[config.mk]
export PLATFORM = ihp-sg13g2
export DESIGN_NAME = mwc_entry_match
export DESIGN_NICKNAME = d
export VERILOG_FILES = /design/src/rtl/mwc_pkg.sv /design/src/rtl/mwc_entry_match.sv
export SDC_FILE = /design/constraint.sdc
export NUM_CORES = 1
export LEC_CHECK = 0
export BUFFER_PORTS_ARGS = -buffer_cell sg13g2_buf_1
export CAP_MARGIN = 20
export CELL_PAD_IN_SITES_DETAIL_PLACEMENT = 1
export CELL_PAD_IN_SITES_GLOBAL_PLACEMENT = 2
export CORE_MARGIN = 25
export CORE_UTILIZATION = 14
export DETAILED_ROUTE_END_ITERATION = 12
export PLACE_DENSITY_LB_ADDON = 0.15
export SETUP_SLACK_MARGIN = 0.3
export SLEW_MARGIN = 20
export SYNTH_ARGS = -nofsm -noshare
export SYNTH_HDL_FRONTEND = slang
export SYNTH_SLANG_ARGS = --single-unit
[constraint.sdc]
create_clock -name vclk -period 1.52
set_input_delay 0.152 -clock vclk [all_inputs]
set_output_delay 0.152 -clock vclk [all_outputs]
set_load 0.01 [all_outputs]
[src/rtl/mwc_pkg.sv]
// Shared encodings for the data-memory write checker: entry modes, FSM states, fail codes.
package mwc_pkg;

    localparam logic [1:0] MODE_OFF = 2'b00;
    localparam logic [1:0] MODE_AD  = 2'b01;
    localparam logic [1:0] MODE_D   = 2'b10;
    localparam logic [1:0] MODE_A   = 2'b11;

    localparam logic [1:0] S_IDLE = 2'b00;
    localparam logic [1:0] S_RUN  = 2'b01;
    localparam logic [1:0] S_PASS = 2'b10;
    localparam logic [1:0] S_FAIL = 2'b11;

    localparam logic [1:0] FAIL_NONE     = 2'b00;
    localparam logic [1:0] FAIL_MISMATCH = 2'b01;
    localparam logic [1:0] FAIL_TIMEOUT  = 2'b10;

endpackage

[src/rtl/mwc_entry_match.sv]
// Combinational compare of one expected-write table entry against the core store bus.
module mwc_entry_match
    import mwc_pkg::*;
#(
    parameter int unsigned WIDTH = 32
) (
    input  logic [1:0]       mode,
    input  logic [WIDTH-1:0] exp_addr,
    input  logic [WIDTH-1:0] exp_data,
    input  logic [WIDTH-1:0] dataadr,
    input  logic [WIDTH-1:0] writedata,
    output logic             match_c
);

    logic addr_eq;
    logic data_eq;

    assign addr_eq = (dataadr == exp_addr);
    assign data_eq = (writedata == exp_data);

    always_comb begin
        match_c = 1'b0;
        case (mode)
            MODE_AD: match_c = addr_eq && data_eq;
            MODE_D:  match_c = data_eq;
            MODE_A:  match_c = addr_eq;
            default: match_c = 1'b0;
        endcase
    end

endmodule

==> results by group, run 1 <==
Cells and area
  – FILL cells: between 600 and 700
  – Antenna Cells: 0
  – Sequential cell area: 0 µm²
  – Clkbuf count: 0
  – Seq cells: 0
  – Area Overhead vs Synth: 82.93%
  – Fin nets: ~350
  – Non-filler cells, final: 221
  – Layout cell share with drive strength beyond 1: approximately 2.7%

Drt
  – Metal2 wire length: approximately 3800 µm
  – Drt first-iter violations: 45
  – 1st-pass router iterations: 4
  – Routed Antenna Nets: 0
  – # DRC: 0
  – Vias per inst: ~4.7
  – WL/cell: around 32 µm
  – Final wirelength: between 6000 and 7000 µm
  – DR vias: approximately 1000
  – WL Metal4: around 8 µm
  – Metal3 WL: 3232 µm

Critical path
  – Crit path cell chain: buf_1 > xor2_1 > nor4_1 > nand4_1 > nor3_1 > o21ai_1 > nand2_1 > buf_2
  – Setup CP Type: in2out
  – Crit Path Max Fanout: 1
  – CP bufs+invs: 2
  – Critical path endpoint category: primary output
  – CP arrival: around 0.99 ns
  – CP required: ~1.4 ns
  – Critical path's top delay family: simple AND/OR/NAND/NOR gates
  – Slowest CP cell: nor4_1
  – Highest cell delay on the worst timing path: 0.18 ns
  – Crit path launch type: input port

Timing
  – Tcrit/Tclk final: 75.37%
  – Hold Fails Final Rpt: 0
  – Setup TNS: 0 ns
  – Setup Viol. Count Final: 0
  – Pins over their fanout limit: 0
  – Slew margin rel.: between 90% and 100%
  – Worst-margin pin slew: approximately 0.16 ns
  – FMAX: just under 0.9 GHz
  – Tmin final: around 1.1 ns
  – Slew Limit Fails: 0
  – RSZ-0062 raised after global routing: yes

Floorplan
  – Starting Density: between 10 and 15%
  – TAP cells: 0
  – Die Footprint: between 0.02 and 0.025 mm²
  – Row count: 24
  – Core area: between 0.008 and 0.009 mm²
  – Die width: roughly 140 µm
  – Die H: 142.6 µm
  – # IOs: around 130

Yosys
  – Synthesized instance count: 90
  – Synth Net Count: 220
  – Average instance area after synthesis: about 13 µm²
  – Cell Area, Synth: between 0.001 and 0.0015 mm²
  – Area contributors post-synth: xor2_1, nor4_1, nand4_1
  – Post-synthesis cell type count: 10
  – Yosys top cell by area: xor2_1
  – Cell with the most instances after synthesis: xor2_1
  – Most frequent cells after synthesis: xor2_1, nor4_1, nand4_1, nand3_1, nor3_1
  – Synth top area share: roughly 76%
  – Register area share after synthesis: 0%
  – Yosys warns: 0

Placement
  – DP Wirelength: approximately 6800 µm
  – IO Port Bufs: 131
  – Placed cells: around 220
  – GP Congestion: just under 0.6

Power and ir drop
  – Pwr Density: between 80 and 90 mW/mm²
  – Seq. pwr: 0 W
  – Int Pwr: approximately 0.00011 W
  – Comb pwr: approximately 0.00019 W
  – NetSw: between 0.00007 and 0.00008 W
  – Sw frac: roughly two fifths
  – Share of power burned in registers: 0%
  – Pwr top: combinational cells
  – Combinational share of power: approximately 100%
  – Max VDD drop: between 0.0002 and 0.0003 V
  – Total leakage power: roughly 370 nW

Global route
  – Total GRT Usage: under 10%
  – Largest net degree at the start of global routing: 3
  – Vias in the first global route: 1189
  – Total gr overflow: 0
  – Initial antenna violation count: 0
  – First-pass GRT wire length: around 9400 µm

Status
  – Outcome: completed

Hold path
  – Min-Delay Path Class: in2out

Flow run
  – Max Cap Violations: 0
==> cells in the final DEF (no fill, tap or decap), types with 2 or more instances in the layout <==
| cell type | instances |
|---|---|
| buf_1 | 130 |
| nand4_1 | 3 |
| nor4_2 | 4 |
| nand3_1 | 2 |
| nor3_1 | 2 |
| xor2_1 | 63 |
| nor4_1 | 11 |
==> worst min-delay path, delay by kind of cell <==
kind          cells  cell delay (ns)
buf+inv           2             0.15
simple gates      2             0.10
==> power groups by stage <==
stage          registers, W  clock network [W]  logic [W]
4_1_cts                   0                  0   0.000186
3_3_place_gp              0                  0   0.000181
5_1_grt                   0                  0   0.000210
3_5_place_dp              0                  0   0.000182
2_1_floorplan             0                  0  0.0000825
==> area by class of cell <==
cell class                      instances  area (µm²)  area share, %
Multi-Input combinational cell         90        1245          56.65
Timing Repair Buffer                  131       952.6          43.35
==> what timing repair did <==
item,in CTS,in global routing
endpoints found under the setup margin,1,1
hold buffers,0,0
pin swaps,1,4
resized for setup,2,3
setup buffers,0,0
==> cell families after synthesis <==
family / share of synthesized area (%)
xor+xnor: 77.34
compound gates: 0.7553
simple gates: 21.90
==> per-stage QoR <==
step | setup slack, ns | hold WS, ns | instance area (µm²) | utilization (%) | power, W
floorplan | 0.5962 | 0.4055 | 1201 | - | 0.00008250
global placement | 0.2612 | 0.5599 | 2152 | 25.74 | 0.0001814
detailed placement | 0.2515 | 0.5687 | 2152 | 25.74 | 0.0001821
CTS | 0.3212 | 0.5694 | 2174 | 26.00 | 0.0001861
global route | 0.2650 | 0.5829 | 2197 | 26.28 | 0.0002103
finish | 0.3743 | 0.5545 | 2197 | 26.28 | 0.0001883
==> layer usage <==
layer	global-route usage (%)	up-vias	part of all wire, %
Metal1	-	574	-
Metal2	10.89	453	54
Metal3	7.252	8	46
Metal4	0	0	0.11
Metal5	0	-	0
==> path summary, 6_finish.rpt <==
path,from,endpoint,cells past startpoint
max,exp_addr[27],match_c,8
min,mode[1],match_c,4
Note: power is estimated with default switching activity, not from simulation.
==> run 2, diff against run 1 <==
Settings changed: ABC_AREA set to 1, CORE_UTILIZATION 14 to 16.
Clock period 1.52 ns to 1.11 ns, I/O delays scaled along.
==> run 2 against run 1 <==
  * Wire length grew 10%
  * Critical endpoint unchanged
  * Design area increased by 24%
  * Core utilization down 0.58 points
==> results by group, run 2 <==
Timing
  – Worst-margin pin slew: 0.1371 ns (-0.01845 ns)
  – Slew margin rel.: 94.53% (+0.74 points)
  – Slew Limit Fails: 0 (unchanged)
  – RSZ-0062 raised after global routing: yes
  – Pins over their fanout limit: 0 (unchanged)
  – Hold Fails Final Rpt: 0 (unchanged)
  – Setup Viol. Count Final: 0 (unchanged)
  – Tcrit/Tclk final: 88.38%
  – Tmin final: roughly 1 ns
  – FMAX: about 1.0 GHz
  – Setup TNS: 0 ns (unchanged)

Cells and area
  – Fin nets: 450 (+27%)
  – Sequential cell area: 0 µm² (unchanged)
  – Area Overhead vs Synth: 55.42%
  – Commonest non-fill, non-tap cell in the layout: buf_1
  – Seq cells: 0 (unchanged)
  – Clkbuf count: 0 (unchanged)
  – Most frequent cells in the layout: buf_1, nand2_1, xnor2_1
  – Antenna Cells: 0 (unchanged)
  – Layout cell share with drive strength beyond 1: 10.38% (+7.7 points)

Power and ir drop
  – Int Pwr: 0.0001665 W (+49%)
  – Comb pwr: 0.000303 W (+61%)
  – Total power: 0.0003039 W (+61%)
  – Total leakage power: 464.5 nW (+26%)
  – Seq. pwr: 0 W
  – Combinational share of power: 99.9% (about the same)
  – Pwr Density: 111.2 mW/mm² (+30%)
  – Sw frac: 45.05% (+4.7 points)
  – Pwr top: combinational cells
  – NetSw: 0.0001369 W (+80%)
  – Max VDD drop: 0.001506 V (+410%)
  – Share of power burned in registers: 0% (unchanged)

Global route
  – Initial antenna violation count: 0 (unchanged)
  – Largest net degree at the start of global routing: 3 (unchanged)
  – Total gr overflow: 0 (unchanged)
  – Vias in the first global route: 1575 (+32%)
  – Total GRT Usage: 4.178% (-0.26 points)
  – First-pass GRT wire length: 10850 µm (+16%)

Floorplan
  – TAP cells: 0 (unchanged)
  – # IOs: 131 (unchanged)
  – Core area: 0.01063 mm² (+27%)
  – Starting Density: 16.54% (+2.2 points)
  – Die H: 154.8 µm (+8.6%)
  – Die width: 154.8 µm (+8.6%)
  – Die Footprint: 0.02397 mm² (+18%)
  – Row count: 27 (+13%)

Critical path
  – Critical path endpoint category: primary output
  – Crit Path Max Fanout: 2 (+1)
  – CP arrival: 0.87 ns (-0.12 ns)
  – Crit path launch type: input port
  – CP required: 1.00 ns (-0.37 ns)
  – Setup CP Type: in2out

Placement
  – GP Congestion: 0.5972 (+2.9%)
  – IO Port Bufs: 131 (unchanged)
  – DP Wirelength: 7532 µm (+11%)

Drt
  – Final wirelength: 7721 µm (+10%)
  – DR vias: 1341 (+30%)
  – Vias per inst: 4.217 (-10%)
  – WL/cell: 24.28 µm (-23%)
  – 1st-pass router iterations: 4 (unchanged)
  – Drt first-iter violations: 17 (-62%)
  – Routed Antenna Nets: 0 (unchanged)
  – # DRC: 0 (unchanged)

Yosys
  – Cell Area, Synth: 0.001758 mm² (+46%)
  – Synth top area share: 28.90% (-47 points)
  – Synth Net Count: 317 (+44%)
  – Yosys top cell by area: xnor2_1
  – Synthesized instance count: 187 (+110%)
  – Yosys warns: 0 (unchanged)
  – Cell with the most instances after synthesis: nand2_1
  – Register area share after synthesis: 0% (unchanged)
  – Most frequent cells after synthesis: nand2_1, xnor2_1, nor2_1, nand2b_1, inv_2
  – Area contributors post-synth: xnor2_1, nand2_1, nor2_1
  – Average instance area after synthesis: 9.402 µm² (-30%)
  – Post-synthesis cell type count: 14 (+4)

Flow run
  – Max Cap Violations: 0 (unchanged)

Status
  – Outcome: completed

CTS
  – Hold buffers post-CTS: 0 (unchanged)

Hold path
  – Min-Delay Path Class: in2out
  – Min-Delay Path Depth: 6 (+2)
[run 2: worst max-delay path, cell delays in order]
cell and delay, ns:
buf_1 0.07, inv_2 0.03, nand2_1 0.03, nand2_1 0.07, nor2_2 0.07, nand2_1 0.06, nor2b_2 0.06, nand3_1 0.12
nor2b_2 0.07, nand2_2 0.06, nand2_2 0.04, buf_8 0.07
[run 2: routing by layer]
metal   vias to the layer above  GRT usage, %  wire length, µm
Metal5                        -             0                0
Metal2                      526         9.268             3773
Metal3                        0         7.593             3948
Metal4                        0             0                0
Metal1                      815             -                -
[run 2: kinds of logic after synthesis]
logic type	count (synthesis)	synth area share, %
AOI/OAI and AO/OA	10	5.160
xor gates and xnor gates	41	33.85
buffers and inverters	22	8.359
and+or+nand+nor	114	52.63
[run 2: metrics by stage]
step                cells  setup WS [ns]  hold WS, ns  utilization [%]  instance area (µm²)
CTS                   318        0.08257       0.5123            25.70                 2732
floorplan             187         0.3832       0.3491                -                 1758
global placement      318        0.03825       0.5230            25.48                 2709
detailed placement    318        0.04909       0.5240            25.48                 2709
global route          318        0.02987       0.5399            25.70                 2732
finish                318         0.1290       0.5103            25.70                 2732
[run 2: area by class of cell]
class              count  area [µm²]
multi-input cells    165        1618
fillers              912        7898
repair buffers       131       967.1
inverters             22       147.0
[run 2: path summary, 6_finish.rpt]
check | start | to | slack (ns)
max | exp_addr[24] | match_c | 0.13
min | mode[1] | match_c | 0.51
[run 2: power groups by stage]
stage | registers [W] | clock network [W] | logic, W
global placement | 0 | 0 | 0.000302
global route | 0 | 0 | 0.000349
CTS | 0 | 0 | 0.000311
detailed placement | 0 | 0 | 0.000307
floorplan | 0 | 0 | 0.000155
[run 2: timing repair]
action                                 in CTS  in global routing
setup buffers                               0                  0
endpoints found under the hold margin       0                  0
gates resized for setup                     4                  0
pin swaps                                   4                  2
setup endpoints to repair                   1                  1
==> run 3, diff against run 2 <==
Settings changed: MAX_ROUTING_LAYER set to Metal4, PLACE_DENSITY_LB_ADDON 0.15 to 0.3.
==> run 3 against run 2 <==
  * Non-clock buffer count did not move
  * Wire length is 2.4% higher
  * Sequential share of layout area is the same
  * Total power grew 19%
  * Worst hold slack worse by 0.0060 ns
  * Design area grew 12%
  * Core utilization grew 3.1 points
  * Combinational power rose by 19%
  * Critical path type unchanged
  * Largest power group unchanged
==> results by group, run 3 (synthesis results as in run 2) <==
Floorplan
  – Starting Density: 16.54% (unchanged)
  – Die Footprint: 0.02397 mm² (unchanged)
  – TAP cells: 0 (unchanged)
  – Die width: 154.8 µm (unchanged)
  – # IOs: 131 (unchanged)
  – Row count: 27 (unchanged)
  – Core area: 0.01063 mm² (unchanged)
  – Die H: 154.8 µm (unchanged)

Power and ir drop
  – Seq. pwr: 0 W
  – Pwr top: combinational cells
  – Combinational share of power: 99.9% (about the same)
  – Comb pwr: 0.000362 W (+19%)
  – Int Pwr: 0.0002093 W (+26%)
  – Total leakage power: 454.1 nW (-2.2%)
  – Max VDD drop: 0.002500 V (+66%)
  – Pwr Density: 118.6 mW/mm² (+6.6%)
  – NetSw: 0.0001531 W (+12%)
  – Total power: 0.0003629 W (+19%)
  – Sw frac: 42.20% (-2.9 points)
  – Share of power burned in registers: 0% (unchanged)

Drt
  – 1st-pass router iterations: 2 (-2)
  – WL Metal4: 0 µm (unchanged)
  – Metal2 wire length: 3864 µm (+2.4%)
  – Drt first-iter violations: 15 (-2)
  – Routed Antenna Nets: 0 (unchanged)
  – WL/cell: 24.85 µm (+2.4%)
  – Vias per inst: 4.211 (-0.15%)
  – DR vias: 1339 (-0.15%)
  – Final wirelength: 7903 µm (+2.4%)
  – Metal3 WL: 4038 µm (+2.3%)
  – # DRC: 0 (unchanged)

Cells and area
  – Most frequent cells in the layout: buf_1, xnor2_1, nand2_2
  – Area Overhead vs Synth: 74.10%
  – Layout cell share with drive strength beyond 1: 28.93% (+19 points)
  – Antenna Cells: 0 (unchanged)
  – Fin nets: 450 (unchanged)
  – Clkbuf count: 0 (unchanged)
  – Sequential cell area: 0 µm² (unchanged)
  – Commonest non-fill, non-tap cell in the layout: buf_1
  – Seq cells: 0 (unchanged)

Critical path
  – Slowest CP cell: nor2b_2
  – Crit path launch type: input port
  – Crit Path Max Fanout: 2 (unchanged)
  – CP required: 1.00 ns (about the same)
  – Highest cell delay on the worst timing path: 0.12 ns (about the same)
  – CP arrival: 0.82 ns (-0.05 ns)
  – Critical path endpoint category: primary output
  – CP bufs+invs: 3 (unchanged)
  – Critical path's top delay family: simple AND/OR/NAND/NOR gates
  – Setup CP Type: in2out
  – Crit path cell chain: buf_2 > inv_1 > nand2_1 > o21ai_1 > nor2_1 > nand2_1 > nor3_2 > nor2b_2 > nand2_2 > nand2_2 > buf_8

Timing
  – Setup Viol. Count Final: 0 (unchanged)
  – Pins over their fanout limit: 0 (unchanged)
  – Slew Limit Fails: 0 (unchanged)
  – Worst-margin pin slew: 0.1257 ns (-0.01138 ns)
  – Setup TNS: 0 ns (unchanged)
  – FMAX: 1.075 GHz (+5.5%)
  – RSZ-0062 raised after global routing: yes
  – Hold Fails Final Rpt: 0 (unchanged)
  – Slew margin rel.: 94.99% (+0.45 points)
  – Tmin final: 0.9303 ns (-0.05071 ns)
  – Final setup margin: 0.1797 ns (+0.05071 ns)
  – Tcrit/Tclk final: 83.81% (-4.6 points)

Placement
  – DP Wirelength: 7585 µm (+0.71%)
  – GP Congestion: 0.7513 (+26%)
  – IO Port Bufs: 131 (unchanged)
  – DP Worst Slack: 0.08329 ns (+0.03419 ns)

CTS
  – Post-CTS Setup Bufs: 0 (unchanged)
  – Hold buffers post-CTS: 0 (unchanged)

Global route
  – First-pass GRT wire length: 10640 µm (-1.9%)
  – Total gr overflow: 0 (unchanged)
  – Vias in the first global route: 1631 (+3.6%)
  – Largest net degree at the start of global routing: 3 (unchanged)
  – Initial antenna violation count: 0 (unchanged)
  – Total GRT Usage: 5.696% (+1.5 points)

Status
  – Outcome: completed

Hold path
  – Min-Delay Path Class: in2out

Flow run
  – Max Cap Violations: 0 (unchanged)
[run 3: worst min-delay path, cell delays in order]
cell and delay, ns:
buf_1 0.05, inv_1 0.05, nand2_2 0.04, nand2_2 0.04, nand2_2 0.04, buf_8 0.07
[run 3: power by group through the flow]
stage                     logic [W]  clock network, W  registers [W]
after floorplan            0.000155                 0              0
after global placement     0.000301                 0              0
after detailed placement   0.000306                 0              0
after CTS                  0.000316                 0              0
after global routing       0.000405                 0              0
[run 3: worst paths after layout]
check / depth (start not counted) / startpoint / slack, ns / end
setup / recovery: 11 / exp_addr[30] / 0.18 / match_c
hold / removal: 6 / mode[1] / 0.50 / match_c
[run 3: layer usage]
metal | global-route usage [%] | vias to the layer above | part of all wire [%]
Metal1 | - | 815 | -
Metal2 | 8.924 | 524 | 49
Metal3 | 7.593 | 0 | 51
Metal4 | 0 | 0 | 0
Metal5 | - | - | 0
[run 3: repair_timing]
item                                    CTS  global route
gates resized for setup                  12            63
hold endpoints to repair                  0             0
pin swaps                                15            29
endpoints found under the setup margin    1             1
[run 3: area by class of cell]
type               instances  area, µm²
inverters                 22      161.5
repair buffers           131       1161
multi-input cells        165       1738
fillers                  887       7570
[run 3: stage by stage]
stage	instance area [µm²]	utilization [%]	std cells	hold slack (ns)
final	3061	28.79	318	0.5043
after global routing	3061	28.79	318	0.5321
after CTS	2769	26.05	318	0.5165
after detailed placement	2709	25.48	318	0.5234
after global placement	2709	25.48	318	0.5245
after floorplan	1758	-	187	0.3491
